`config.mk`:
```
export PLATFORM = ihp-sg13g2
export DESIGN_NAME = fetch_unit_flat
export DESIGN_NICKNAME = d
export VERILOG_FILES = /design/src/rtl/fetch_unit_if.sv /design/src/rtl/fetch_unit.sv /design/src/flat_wrapper.sv
export SDC_FILE = /design/constraint.sdc
export NUM_CORES = 1
export LEC_CHECK = 0
export BUFFER_PORTS_ARGS = -buffer_cell sg13g2_buf_2
export CORE_ASPECT_RATIO = 2
export CORE_MARGIN = 25
export CORE_UTILIZATION = 37
export DETAILED_ROUTE_END_ITERATION = 8
export SYNTH_ARGS = -nofsm -noshare
export SYNTH_HDL_FRONTEND = slang
export SYNTH_SLANG_ARGS = --single-unit
export TNS_END_PERCENT = 100
```
`constraint.sdc`:
```
create_clock -name CLOCK_50 -period 1.54 [get_ports CLOCK_50]
set_input_delay 0.154 -clock CLOCK_50 [delete_from_list [all_inputs] [get_ports CLOCK_50]]
set_output_delay 0.154 -clock CLOCK_50 [all_outputs]
set_load 0.03 [all_outputs]
```
`src/rtl/fetch_unit_if.sv`:
```
// Instruction-memory read port between the fetch stage (master) and memory (slave).
`timescale 1ns/1ps

interface fetch_unit_if;
    logic        req;
    logic [31:0] addr;
    logic        ack;
    logic [31:0] rdata;

    modport master (output req, output addr, input ack, input rdata);
    modport slave  (input req, input addr, output ack, output rdata);
endinterface

```
`src/rtl/fetch_unit.sv`:
```
// Instruction fetch stage: sequential PC, branch redirect, and a one-entry skid buffer
// that absorbs a returned instruction while the consumer is stalled.
`timescale 1ns/1ps

// state | meaning
// IDLE  | first cycle after reset, no request
// FETCH | request outstanding at fetch_pc
// HOLD  | skid entry valid, waiting for stall to drop
module fetch_unit #(
    parameter logic [31:0] RESET_PC = 32'h0000_0000,
    parameter logic [31:0] NOP_WORD = 32'hE1A0_0000
) (
    input  logic         CLOCK_50,
    input  logic         RESET_N,
    input  logic         stall,
    input  logic         branch_taken,
    input  logic [31:0]  branch_target,
    fetch_unit_if.master imem,
    output logic [31:0]  IR_out,
    output logic [31:0]  PC_out,
    output logic         ir_valid
);

    typedef enum logic [1:0] {
        IDLE  = 2'd0,
        FETCH = 2'd1,
        HOLD  = 2'd2
    } state_t;

    state_t      state;
    logic [31:0] fetch_pc;
    logic [31:0] skid_ir;
    logic [31:0] skid_pc;

    assign imem.req  = (state == FETCH);
    assign imem.addr = fetch_pc;

    always_ff @(posedge CLOCK_50 or negedge RESET_N) begin
        if (!RESET_N) begin
            state    <= IDLE;
            fetch_pc <= RESET_PC;
            IR_out   <= NOP_WORD;
            PC_out   <= '0;
            ir_valid <= 1'b0;
            skid_ir  <= '0;
            skid_pc  <= '0;
        end else if (branch_taken) begin
            // Redirect wins over stall: the pipeline is flushed even while held.
            fetch_pc <= branch_target & 32'hFFFF_FFFC;
            skid_ir  <= '0;
            skid_pc  <= '0;
            IR_out   <= NOP_WORD;
            ir_valid <= 1'b0;
            state    <= FETCH;
        end else begin
            case (state)
                IDLE: state <= FETCH;
                FETCH: begin
                    if (stall) begin
                        if (imem.ack) begin
                            skid_ir  <= imem.rdata;
                            skid_pc  <= fetch_pc;
                            fetch_pc <= fetch_pc + 32'd4;
                            state    <= HOLD;
                        end
                    end else if (imem.ack) begin
                        IR_out   <= imem.rdata;
                        PC_out   <= fetch_pc;
                        ir_valid <= 1'b1;
                        fetch_pc <= fetch_pc + 32'd4;
                    end else begin
                        IR_out   <= NOP_WORD;
                        ir_valid <= 1'b0;
                    end
                end
                HOLD: begin
                    if (!stall) begin
                        IR_out   <= skid_ir;
                        PC_out   <= skid_pc;
                        ir_valid <= 1'b1;
                        state    <= FETCH;
                    end
                end
                default: state <= IDLE;
            endcase
        end
    end

endmodule

```
`src/flat_wrapper.sv`:
```
// flat-port wrapper written by rule: the top's interface ports become plain ports
module fetch_unit_flat 
#(
    parameter logic [31:0] RESET_PC = 32'h0000_0000,
    parameter logic [31:0] NOP_WORD = 32'hE1A0_0000
)
  (CLOCK_50, RESET_N, stall, branch_taken, branch_target, IR_out, PC_out, ir_valid, imem_req, imem_addr, imem_ack, imem_rdata);
  fetch_unit_if imem_i ();
  input  logic CLOCK_50;
  input  logic RESET_N;
  input  logic stall;
  input  logic branch_taken;
  input  logic [31:0] branch_target;
  output logic [31:0] IR_out;
  output logic [31:0] PC_out;
  output logic ir_valid;
  output wire logic [$bits(imem_i.req)-1:0] imem_req;
  output wire logic [$bits(imem_i.addr)-1:0] imem_addr;
  input wire logic [$bits(imem_i.ack)-1:0] imem_ack;
  input wire logic [$bits(imem_i.rdata)-1:0] imem_rdata;
  assign imem_req = imem_i.req;
  assign imem_addr = imem_i.addr;
  assign imem_i.ack = imem_ack;
  assign imem_i.rdata = imem_rdata;
  fetch_unit #(.RESET_PC(RESET_PC), .NOP_WORD(NOP_WORD)) u_core (.CLOCK_50(CLOCK_50), .RESET_N(RESET_N), .stall(stall), .branch_taken(branch_taken), .branch_target(branch_target), .imem(imem_i), .IR_out(IR_out), .PC_out(PC_out), .ir_valid(ir_valid));
endmodule
```
After elaboration in Yosys (flattened, before gate mapping):

Index checks and enable logic that the tools add are counted.

* add/subtract/negate cells: 1
* eq/ne operators: 9
* mux-type cells: 29
* bitwise operators: 1
* reduce and logical (&&, ||, !) cells: 11

Operators by type and width (number)
* two-way mux 32 bit: 17
* case mux 32 bit (2 select lines): 2
* adder 32 x 3 -> 32 bit, second input constant: 1
* != test 3 bit, second input constant: 3
* AND reduction 3 bit: 3
* two-way mux 2 bit: 4
* nonzero test 2 bit: 4
* case mux 2 bit (3 select lines): 1
* AND reduction 5 bit: 1
* two-way mux 1 bit: 4
* != test 2 bit, second input constant: 2
* != test 3 x 2 -> 1 bit, second input constant: 1
* nonzero test 3 bit: 1
* equality test 2 x 1 -> 1 bit, second input constant: 1
* equality test 2 bit, second input constant: 1
* zero test 2 bit: 1
* != test 2 x 1 -> 1 bit, second input constant: 1
* case mux 1 bit (2 select lines): 1
* AND reduction 2 bit: 1
* inverter 1 bit: 1

* register bits: 163
* bits of input ports: 69
* output and inout port bits: 98
* word-level logic and storage cells: 58

Longest topological paths before layout:

Gate-level depths: netlist of run 1.

* depth after elaboration: 4
* mapped depth: 9
* gate-level depth less buffers: 5

Least setup slack after synthesis of run 1:

OpenSTA, ideal clock, no wires.

* path kind: reg-to-reg
* start point: register u_core.fetch_pc[17], in the netlist u_core.imem.addr[17]
* end point: register u_core.fetch_pc[31], in the netlist u_core.imem.addr[31]
* setup time: 0.121 ns
* arrival: 1.176 ns
* data required time: 1.419 ns
* path slack: 0.243 ns
* stages on the path, launching flop included: 8
* path buffers: 2
* clock period less this slack: 1.297 ns
* cells stage by stage: dfrbpq_1 buf_4 nand4_1 nor4_1 nand4_1 buf_2 mux2_1 nand2b_1

* word-level cells in the longest chain between the ends: 4

Ends and longest elaborated chain
* from (decl): RTL line fetch_unit.sv:31 `logic [31:0] fetch_pc;`
* from (signal assigned): RTL line fetch_unit.sv:49 `fetch_pc <= branch_target & 32'hFFFF_FFFC;`
* from (signal assigned): RTL line fetch_unit.sv:63 `fetch_pc <= fetch_pc + 32'd4;`
* from (signal assigned): RTL line fetch_unit.sv:70 `fetch_pc <= fetch_pc + 32'd4;`
* adder 32 x 3 -> 32 bit: RTL line fetch_unit.sv:63, fetch_unit.sv:70
* two-way mux 32 bit: RTL line fetch_unit.sv:60, fetch_unit.sv:66
* two-way mux 32 bit: RTL line fetch_unit.sv:56 `case (state)`
* two-way mux 32 bit: RTL line fetch_unit.sv:47 `end else if (branch_taken) begin`

Every way passes these cells. The select of a mux whose other input is x is not followed.
A chain may end at the register's enable or synchronous reset.

Final worst setup path of run 1:

* start point: register u_core.fetch_pc[17], in the netlist u_core.imem.addr[17]
* end point: register u_core.fetch_pc[28], in the netlist u_core.imem.addr[28]

The elaborated chain is that of the path after synthesis.

==> results.cfg, run 1 <==
[setup_path]
critPathArrivalTime_ns = 1.67
startpoint_type = flop
slowest_delay_ns = 0.25
crit_required_ns = 1.78
worstSetupPathType = flop to flop
reg2reg_depth = 6
crit_family = simple AND/OR/NAND/NOR gates
timing.rr.end = u_core.imem.addr[28]$_DFFE_PN0P_
path_buf_inv = 1
cp_slowest_cell = dfrbpq_1
crit_top_cell = nand4_1
path_cells = nand4_1, buf_1, nor3_2, nand4_1, xor2_1, o21ai_1
path_max_fanout = 7
end_kind = flop
reg2reg_from = u_core.imem.addr[17]$_DFFE_PN0P_
reg2reg_slack_ns = 0.11

[cells_and_area]
antenna_cells = 0
area_delta_synth_final_pct = 34.9
layout_common_cells = buf_2 (185), dfrbpq_1 (159), inv_1 (108)
layout.cells.most_common = buf_2
final_core_util = 0.507
drive_above_1_share = 0.230
layout.nets = 1161

[yosys]
synth_top_area_cell = dfrbpq_1
yosys.area.top_type_share = 0.587
synth_cell_types = 29
ys_seq_elements = 159
synthesis.area_um2 = 13300
yosysSeqAreaShare = 0.587
synthCells = 748
yosys_warnings = 1
netlist_top_cells_area = dfrbpq_1 (59%), a22oi_1 (7.9%), inv_1 (4.4%)
synth_area_per_cell_um2 = 17.7

[sta]
finalHoldViolCount = 0
fin_crit_sh = 0.930
holdWs_ns = 0.0786
fin_skew_ns = 0.00570
setup_viol = 0
fin_ws_ns = 0.109
layout_min_cycle_time_ns = 1.43
drv_slew = 0
slew_headroom = 0.870
drv_fanout = 1
rsz0062_at_grt = false
fin_tns_setup_ns = 0
max_clock_freq_mhz = 699
worst_pin_slew_ns = 0.326

[floorplanning]
rows = 70
die_h_um = 318
nWellTaps = 0
initial_core_util = 0.376
die_w_um = 184
die_area_um2 = 58500
core_area_um2 = 35300
io_pins = 167

[outcome]
status = finished with violations
violations = max-fanout violations

[grt]
grt_pass1_wl_mm = 48.1
grt_max_degree = 17
overflow = 0
grt_usage = 0.0738
antenna_found_initial = 0
grt_pass1_vias = 6523

[clocking]
h-tree-depth = 5
clock_latency_ns = 0.37
cts_tree = built
clk_path_buf_depth = 3
clk_pin_slew_ns = 0.03
cts-root-buf = buf_8
clock-sinks = 159
cts_made_buffers = 49

[placement]
io_buffers = 162
dp_worst_setup_slack_ns = 0.129
dp_hpwl_mm = 24.6
gp_congestion = 0.526

[drt]
route.vias.total = 6285
drc = 0
drtPass1Iterations = 5
ant_nets = 0
routed_wirelength_mm = 31.6
post_drt_wl_per_cell_um = 29.0
drt-initial-drc-count = 287
drt-vias-per-instance = 5.76

[run]
max-cap-violations = 0

[min_path]
hp-class = input port to flop
min_to = u_core.state[1]$_DFFE_PN0P_
whs_path_depth = 3
holdCritStartpoint = branch_taken

[power_and_ir_drop]
powerDensity_nw_per_um2 = 670
p_leak_nw = 1220
vdd_drop_max_v = 0.00646
## worst max-delay path by stage
stage               cells past startpoint                                to                              from
floorplan                               7  u_core.imem.addr[31]$_DFFE_PN0P_  u_core.imem.addr[17]$_DFFE_PN0P_
global placement                        7  u_core.imem.addr[27]$_DFFE_PN0P_       u_core.state[1]$_DFFE_PN0P_
detailed placement                      9      u_core.IR_out[1]$_DFFE_PN0P_       u_core.state[0]$_DFFE_PN0P_
CTS                                     9      u_core.IR_out[1]$_DFFE_PN0P_       u_core.state[0]$_DFFE_PN0P_
global route                            9     u_core.PC_out[28]$_DFFE_PN0P_       u_core.state[0]$_DFFE_PN0P_
finish                                  6  u_core.imem.addr[28]$_DFFE_PN0P_  u_core.imem.addr[17]$_DFFE_PN0P_
## per-stage QoR
stage	instance area, um^2	total power (W)	std cells
2_1_floorplan	13300	0.00690	749
3_3_place_gp	15300	0.00746	977
3_5_place_dp	15300	0.00748	977
4_1_cts	17900	0.0121	1091
5_1_grt	17900	0.0124	1091
6_report	17900	0.0120	1091
## where the power goes
group	switching, W	internal [W]
logic	0.000782	0.000543
registers	0.000160	0.00604
clock network	0.00140	0.00308
## Yosys cell counts
library cell	count
dfrbpq_1	159
inv_1	107
a22oi_1	97
a21oi_1	60
buf_1	44
nor2_1	44
and2_1	34
nand2_1	32
o21ai_1	32
mux2_1	30
xor2_1	17
nand4_1	16
buf_2	14
nand3_1	13
nand2b_1	12
xnor2_1	10
nor2b_1	5
buf_8	4
nor3_1	3
nor3_2	3
buf_4	2
nand3b_1	2
or2_1	2
a21o_1	1
and3_1	1
and4_1	1
nor4_1	1
nor4_2	1
tielo	1
## worst register-to-register path, delay by kind of cell, from the launching register on
kind	cells	stage delay [ns]
buffers and inverters	1	0.14
XOR/XNOR	1	0.13
AND/OR/NAND/NOR	3	0.69
AO/OA/AOI/OAI	1	0.09
flip-flops	1	0.25
## final cells by class
type	instances	area, um^2
repair buffers	356	3680
clock inverters	1	5.44
clock buffers	49	1500
inverters	107	582
tie cells	2	14.5
flip-flops and latches	159	7790
multi-input cells	417	4330
fillers	2010	17400
## cells by family (layout without fill, tap and decap cells)
| family | Yosys count | in the layout | share of synthesized area |
|---|---|---|---|
| AO/OA/AOI/OAI | 190 | 190 | 0.143 |
| buffers and inverters | 171 | 513 | 0.0868 |
| AND/OR/NAND/NOR | 170 | 170 | 0.112 |
| flip-flops | 159 | 159 | 0.587 |
| multiplexers | 30 | 30 | 0.0410 |
| XOR/XNOR | 27 | 27 | 0.0295 |
| other | 1 | 2 | 0.000547 |
## flip-flops by register name, indices dropped and copies added (netlist names)
name,flops
u_core.ir_valid,1
u_core.skid_pc,31
u_core.IR_out,32
u_core.PC_out,31
u_core.state,2
u_core.skid_ir,32
u_core.imem.addr,30
## timing repair
action | in CTS | in global routing
setup buffers | 0 | 0
gates resized for setup | 0 | 2
endpoints found under the setup margin | 0 | 11
hold buffers | 64 | 0
hold endpoints to repair | 63 | 0
## routing by layer
layer	vias up	wire length, um	global-route usage
Metal5	-	0	0
Metal4	0	655	0.000302
Metal3	110	12800	0.104
Metal2	2843	18200	0.201
Metal1	3332	-	-
(Power assumes the default switching activity.)
==> run 2: changes to the inputs <==
--- a/config.mk
+++ b/config.mk
@@ -8,8 +8,9 @@
 export BUFFER_PORTS_ARGS = -buffer_cell sg13g2_buf_2
 export CORE_ASPECT_RATIO = 2
 export CORE_MARGIN = 25
-export CORE_UTILIZATION = 37
+export CORE_UTILIZATION = 43
 export DETAILED_ROUTE_END_ITERATION = 8
+export PLACE_DENSITY = 0.69
 export SYNTH_ARGS = -nofsm -noshare
 export SYNTH_HDL_FRONTEND = slang
 export SYNTH_SLANG_ARGS = --single-unit
==> constraint.sdc (replaced) <==
create_clock -name CLOCK_50 -period 1.15 [get_ports CLOCK_50]
set_input_delay 0.115 -clock CLOCK_50 [delete_from_list [all_inputs] [get_ports CLOCK_50]]
set_output_delay 0.115 -clock CLOCK_50 [all_outputs]
set_load 0.03 [all_outputs]
==> results.cfg, run 2 (same netlist as run 1, synthesis figures left out) <==
[setup_path]
crit_top_cell = buf_8
reg2reg_from = u_core.state[1]$_DFFE_PN0P_
slowest_delay_ns = 0.18
critPathArrivalTime_ns = 1.56
crit_required_ns = 1.40
timing.rr.end = u_core.IR_out[13]$_DFFE_PN0P_
startpoint_type = flop
end_kind = flop
reg2reg_slack_ns = -0.16
endpoint = u_core.IR_out[13]$_DFFE_PN0P_
cp_slowest_cell = dfrbpq_2
path_cells = nand3b_1, buf_8, buf_8, and2_1, nor3_2, buf_2, buf_8, buf_16, buf_16, a22oi_1, inv_1
reg2reg_depth = 11
path_max_fanout = 7
worstSetupPathType = flop to flop
crit_start = u_core.state[1]$_DFFE_PN0P_

[grt]
busiest_layer = Metal2
grt_usage = 0.0851
overflow = 0
grt_max_degree = 17
grt_pass1_vias = 6689
grt_pass1_wl_mm = 50.1
antenna_found_initial = 0
grt_use_metal4 = 0
globalRoutemetal3Util = 0.115
use_metal2 = 0.239

[sta]
layout_min_cycle_time_ns = 1.31
fin_tns_setup_ns = -15.84
fin_skew_ns = 0.00979
fin_ws_ns = -0.159
slew_headroom = 0.899
drv_slew = 0
rsz0062_at_grt = true
max_clock_freq_mhz = 764
worst_pin_slew_ns = 0.254
drv_fanout = 1
finalHoldViolCount = 0
holdWs_ns = 0.0467
setup_viol = 154
fin_crit_sh = 1.14

[cells_and_area]
layout.cells.most_common = buf_2
multiInputGateArea_um2 = 4490
reg_top3 = u_core.IR_out x32, u_core.skid_ir x32
stdcell_count = 1158
layout.nets = 1224
layout_common_cells = buf_2 (198), dfrbpq_1 (142), inv_1 (108)
regArea_um2 = 7820
area_delta_synth_final_pct = 51.6
fillers = 1370
drive_above_1_share = 0.328
design_area_um2 = 20100
antenna_cells = 0

[power_and_ir_drop]
vdd_drop_max_v = 0.0185
p_leak_nw = 850
powerDensity_nw_per_um2 = 821

[floorplanning]
io_pins = 167
core_area_um2 = 30300
nWellTaps = 0
die_h_um = 298
die_area_um2 = 52000
rows = 65
die_w_um = 174
initial_core_util = 0.438

[drt]
post_drt_wl_per_cell_um = 28.8
drtPass1Iterations = 5
drt-vias-per-instance = 5.73
routed_wirelength_mm = 33.3
drc = 0
metal2Wirelength_mm = 19.3
drt-initial-drc-count = 354
ant_nets = 0
wl_metal3_mm = 13.2
route.vias.total = 6636
dr_wl_metal4_um = 885

[clocking]
clk_path_buf_depth = 3
cts_made_buffers = 49
clock_latency_ns = 0.37
cts_tree = built
clk_pin_slew_ns = 0.02
cts-root-buf = buf_8
clock-sinks = 159
h-tree-depth = 5

[placement]
dp_hpwl_mm = 24.5
io_buffers = 162
dp.cells = 1008
dp_worst_setup_slack_ns = -0.289
placed_area_um2 = 15800
gp_congestion = 0.514

[outcome]
violations = max-fanout violations, negative setup slack
status = finished with violations

[min_path]
hp-class = input port to flop

[run]
max-cap-violations = 0
-- run 2: changes by cell type in the layout (fill, tap and decap cells not counted), moves of 9 or more --
cell / previous run / this run
a21oi_1: 60 / 51
a21oi_2: 0 / 9
buf_16: 16 / 43
buf_2: 185 / 198
buf_8: 43 / 70
dfrbpq_1: 159 / 142
dfrbpq_2: 0 / 17
nor2_1: 43 / 21
nor2_2: 1 / 23
-- run 2: worst min path at each step --
stage,slack [ns],cells after the start,endpoint,from
2_1_floorplan,0.21,0,u_core.IR_out[0]$_DFFE_PN0P_,RESET_N
4_1_cts,0.03,4,u_core.state[1]$_DFFE_PN0P_,stall
3_3_place_gp,0.27,1,u_core.skid_pc[1]$_DFFE_PN0P_,u_core.skid_pc[1]$_DFFE_PN0P_
6_report,0.05,4,u_core.state[1]$_DFFE_PN0P_,stall
3_5_place_dp,0.27,1,u_core.skid_pc[1]$_DFFE_PN0P_,u_core.skid_pc[1]$_DFFE_PN0P_
5_1_grt,0.04,4,u_core.state[1]$_DFFE_PN0P_,stall
-- run 2: worst max-delay path, delay by kind of cell, from the launching register on --
family / cells / cell delay (ns)
AND/OR/NAND/NOR: 3 / 0.35
buffers and inverters: 7 / 0.58
AO/OA/AOI/OAI: 1 / 0.08
flip-flops: 1 / 0.18
-- run 2: what timing repair did --
action,4_1_cts,5_1_grt
hold endpoints to repair,72,0
hold buffers,64,0
endpoints found under the setup margin,150,155
setup buffers,27,9
gates resized for setup,130,33
pin swaps,90,41
-- run 2: where the power goes --
part,switching [W],internal [W]
logic,0.00119,0.00103
clock network,0.00183,0.00416
registers,0.000205,0.00810
-- run 2: per-stage QoR --
step | power, W | utilization
6_report | 0.0165 | 0.664
4_1_cts | 0.0165 | 0.654
3_5_place_dp | 0.0101 | 0.523
3_3_place_gp | 0.0101 | 0.522
5_1_grt | 0.0170 | 0.664
2_1_floorplan | 0.00927 | -
-- run 2: area by class of cell --
cell class | count | area share
Clock buffer | 53 | 0.0762
Clock inverter | 1 | 0.000271
Inverter | 107 | 0.0289
Multi-Input combinational cell | 417 | 0.223
Sequential cell | 159 | 0.389
Tie cell | 2 | 0.000721
Timing Repair Buffer | 419 | 0.282
-- run 2: per-layer routing --
layer / vias up / part of all wire
Metal4: 2 / 0.027
Metal5: - / 0.00033
Metal3: 140 / 0.39
Metal1: 3473 / -
Metal2: 3021 / 0.58
==> run 3: changes to the inputs <==
--- a/config.mk
+++ b/config.mk
@@ -5,6 +5,7 @@
 export SDC_FILE = /design/constraint.sdc
 export NUM_CORES = 1
 export LEC_CHECK = 0
+export ABC_AREA = 1
 export BUFFER_PORTS_ARGS = -buffer_cell sg13g2_buf_2
 export CORE_ASPECT_RATIO = 2
 export CORE_MARGIN = 25
==> results.cfg, run 3 <==
[sta]
max_clock_freq_mhz = 492
drv_slew = 0
fin_crit_sh = 1.77
finalHoldViolCount = 0
layout_min_cycle_time_ns = 2.03
drv_fanout = 1
setup_viol = 20
fin_ws_ns = -0.883
worst_pin_slew_ns = 0.243
slew_headroom = 0.903
fin_skew_ns = 0.00871
fin_tns_setup_ns = -10.85
holdWs_ns = 0.0158
rsz0062_at_grt = true

[placement]
dp_hpwl_mm = 24.8
io_buffers = 162
dp.cells = 1154
gp_congestion = 0.523
dp_worst_setup_slack_ns = -0.887

[grt]
grt_usage = 0.0817
grt_pass1_wl_mm = 49.2
grt_max_degree = 17
antenna_found_initial = 0
grt_pass1_vias = 7207
overflow = 0

[setup_path]
reg2reg_from = u_core.imem.addr[3]$_DFFE_PN0P_
startpoint_type = flop
worstSetupPathType = flop to flop
reg2reg_depth = 17
timing.rr.end = u_core.imem.addr[30]$_DFFE_PN0P_
path_max_fanout = 2
end_kind = flop
reg2reg_slack_ns = -0.88
critPathArrivalTime_ns = 2.28
crit_required_ns = 1.40

[drt]
ant_nets = 0
drtPass1Iterations = 4
route.vias.total = 7136
drt-initial-drc-count = 347
post_drt_wl_per_cell_um = 25.6
drc = 0
drt-vias-per-instance = 5.60
routed_wirelength_mm = 32.6

[floorplanning]
die_h_um = 300
io_pins = 167
rows = 65
die_w_um = 175
nWellTaps = 0
initial_core_util = 0.441
core_area_um2 = 30500
die_area_um2 = 52600

[clocking]
clk_path_buf_depth = 3
h-tree-depth = 5
cts_made_buffers = 49
clock_latency_ns = 0.37
clk_pin_slew_ns = 0.03
cts-root-buf = buf_8
clock-sinks = 159
cts_tree = built

[yosys]
yosys_warnings = 1
yosys.area.top_type_share = 0.578
yosysSeqAreaShare = 0.578
synth_top_area_cell = dfrbpq_1
synth-main-ff-cell = dfrbpq_1
ys_seq_elements = 159
synthesis.area_um2 = 13500
synth_area_per_cell_um2 = 15.7
synthCells = 860
netlist_top_cells_area = dfrbpq_1 (58%), o21ai_1 (13%), nand2_1 (12%)
synthTopCellsByCount = nand2_1 (216), o21ai_1 (190), dfrbpq_1 (159)
synth_cell_types = 24
yosysMostFrequentCell = nand2_1

[min_path]
holdCritStartpoint = stall
hp-class = input port to flop
min_to = u_core.state[1]$_DFFE_PN0P_
whs_path_depth = 4

[cells_and_area]
layout.nets = 1343
layout_common_cells = buf_2 (211), nand2_1 (208), o21ai_1 (190)
area_delta_synth_final_pct = 40.9
antenna_cells = 0
reg_top3 = u_core.IR_out x32, u_core.skid_ir x32
layout.cells.most_common = buf_2
final_core_util = 0.622
drive_above_1_share = 0.264
stdcell_count = 1274
regArea_um2 = 7800
multiInputGateArea_um2 = 4840
fillers = 1568

[run]
max-cap-violations = 0

[power_and_ir_drop]
sequentialPowerShare = 0.506
p_comb_frac = 0.133
vdd_drop_max_v = 0.0170
p_int_w = 0.0132
powerDensity_nw_per_um2 = 877
switching_share = 0.207
p_leak_nw = 872
power.share.clock = 0.360
p_switching_w = 0.00344

[outcome]
violations = max-fanout violations, negative setup slack
status = finished with violations
-- run 3: how the worst max path moves through the flow --
| stage | end | depth (start not counted) | from | slack, ns |
|---|---|---|---|---|
| after floorplan | u_core.imem.addr[30]$_DFFE_PN0P_ | 15 | u_core.imem.addr[2]$_DFFE_PN0P_ | -1.07 |
| after global placement | u_core.imem.addr[27]$_DFFE_PN0P_ | 16 | u_core.imem.addr[3]$_DFFE_PN0P_ | -0.86 |
| after detailed placement | u_core.imem.addr[30]$_DFFE_PN0P_ | 17 | u_core.imem.addr[3]$_DFFE_PN0P_ | -0.89 |
| after CTS | u_core.imem.addr[30]$_DFFE_PN0P_ | 17 | u_core.imem.addr[3]$_DFFE_PN0P_ | -0.91 |
| after global routing | u_core.imem.addr[30]$_DFFE_PN0P_ | 17 | u_core.imem.addr[3]$_DFFE_PN0P_ | -1.12 |
| final | u_core.imem.addr[30]$_DFFE_PN0P_ | 17 | u_core.imem.addr[3]$_DFFE_PN0P_ | -0.88 |
-- run 3: layout make-up --
class,instances,share of cell area
Clock buffer,50,0.0796
Clock inverter,1,0.000287
Inverter,86,0.0256
Multi-Input combinational cell,559,0.255
Sequential cell,159,0.411
Tie cell,2,0.000764
Timing Repair Buffer,417,0.228
-- run 3: metrics by stage --
stage | power (W) | cell area [um^2]
6_report | 0.0166 | 19000
5_1_grt | 0.0172 | 19000
4_1_cts | 0.0167 | 18800
3_5_place_dp | 0.0106 | 16200
3_3_place_gp | 0.0105 | 16200
2_1_floorplan | 0.00955 | 13500
-- run 3: routing by layer --
metal	wire [um]	track usage	vias to the layer above
Metal1	-	-	3780
Metal2	18300	0.220	3222
Metal3	13400	0.118	134
Metal4	916	0.000339	0
Metal5	0	0	-
-- run 3: cells by family after synthesis --
kind of cell	synth area share
AND/OR/NAND/NOR	0.186
XOR/XNOR	0.00646
buffers and inverters	0.0683
flip-flops	0.578
other	0.000539
AO/OA/AOI/OAI	0.160
-- run 3: what timing repair did --
| action | CTS | global route |
|---|---|---|
| hold buffers | 58 | 0 |
| pin swaps | 2 | 17 |
| setup endpoints to repair | 85 | 125 |
| gates resized for setup | 19 | 52 |
| endpoints found under the hold margin | 74 | 0 |
| setup buffers | 11 | 12 |
-- run 3: critical path, stage by stage, from the launching register on --
cell	delay, ns
dfrbpq_2	0.18
nand2_2	0.06
nor3_2	0.09
nand4_1	0.15
nor3_2	0.12
nand4_1	0.17
nor3_2	0.16
buf_1	0.12
nand3_1	0.12
nor3_2	0.11
nand3_1	0.14
nor3_2	0.10
nand3_1	0.13
nor3_1	0.11
nor2b_1	0.06
nand2_2	0.04
nand2_2	0.04
nand2_2	0.03
-- run 3: power by group through the flow --
stage               Clock (W)  Combinational, W  Sequential, W
floorplan                   0          0.000661        0.00889
global route          0.00631           0.00243        0.00848
CTS                   0.00605           0.00221        0.00843
global placement            0           0.00205        0.00848
finish                0.00600           0.00222        0.00843
detailed placement          0           0.00207        0.00849
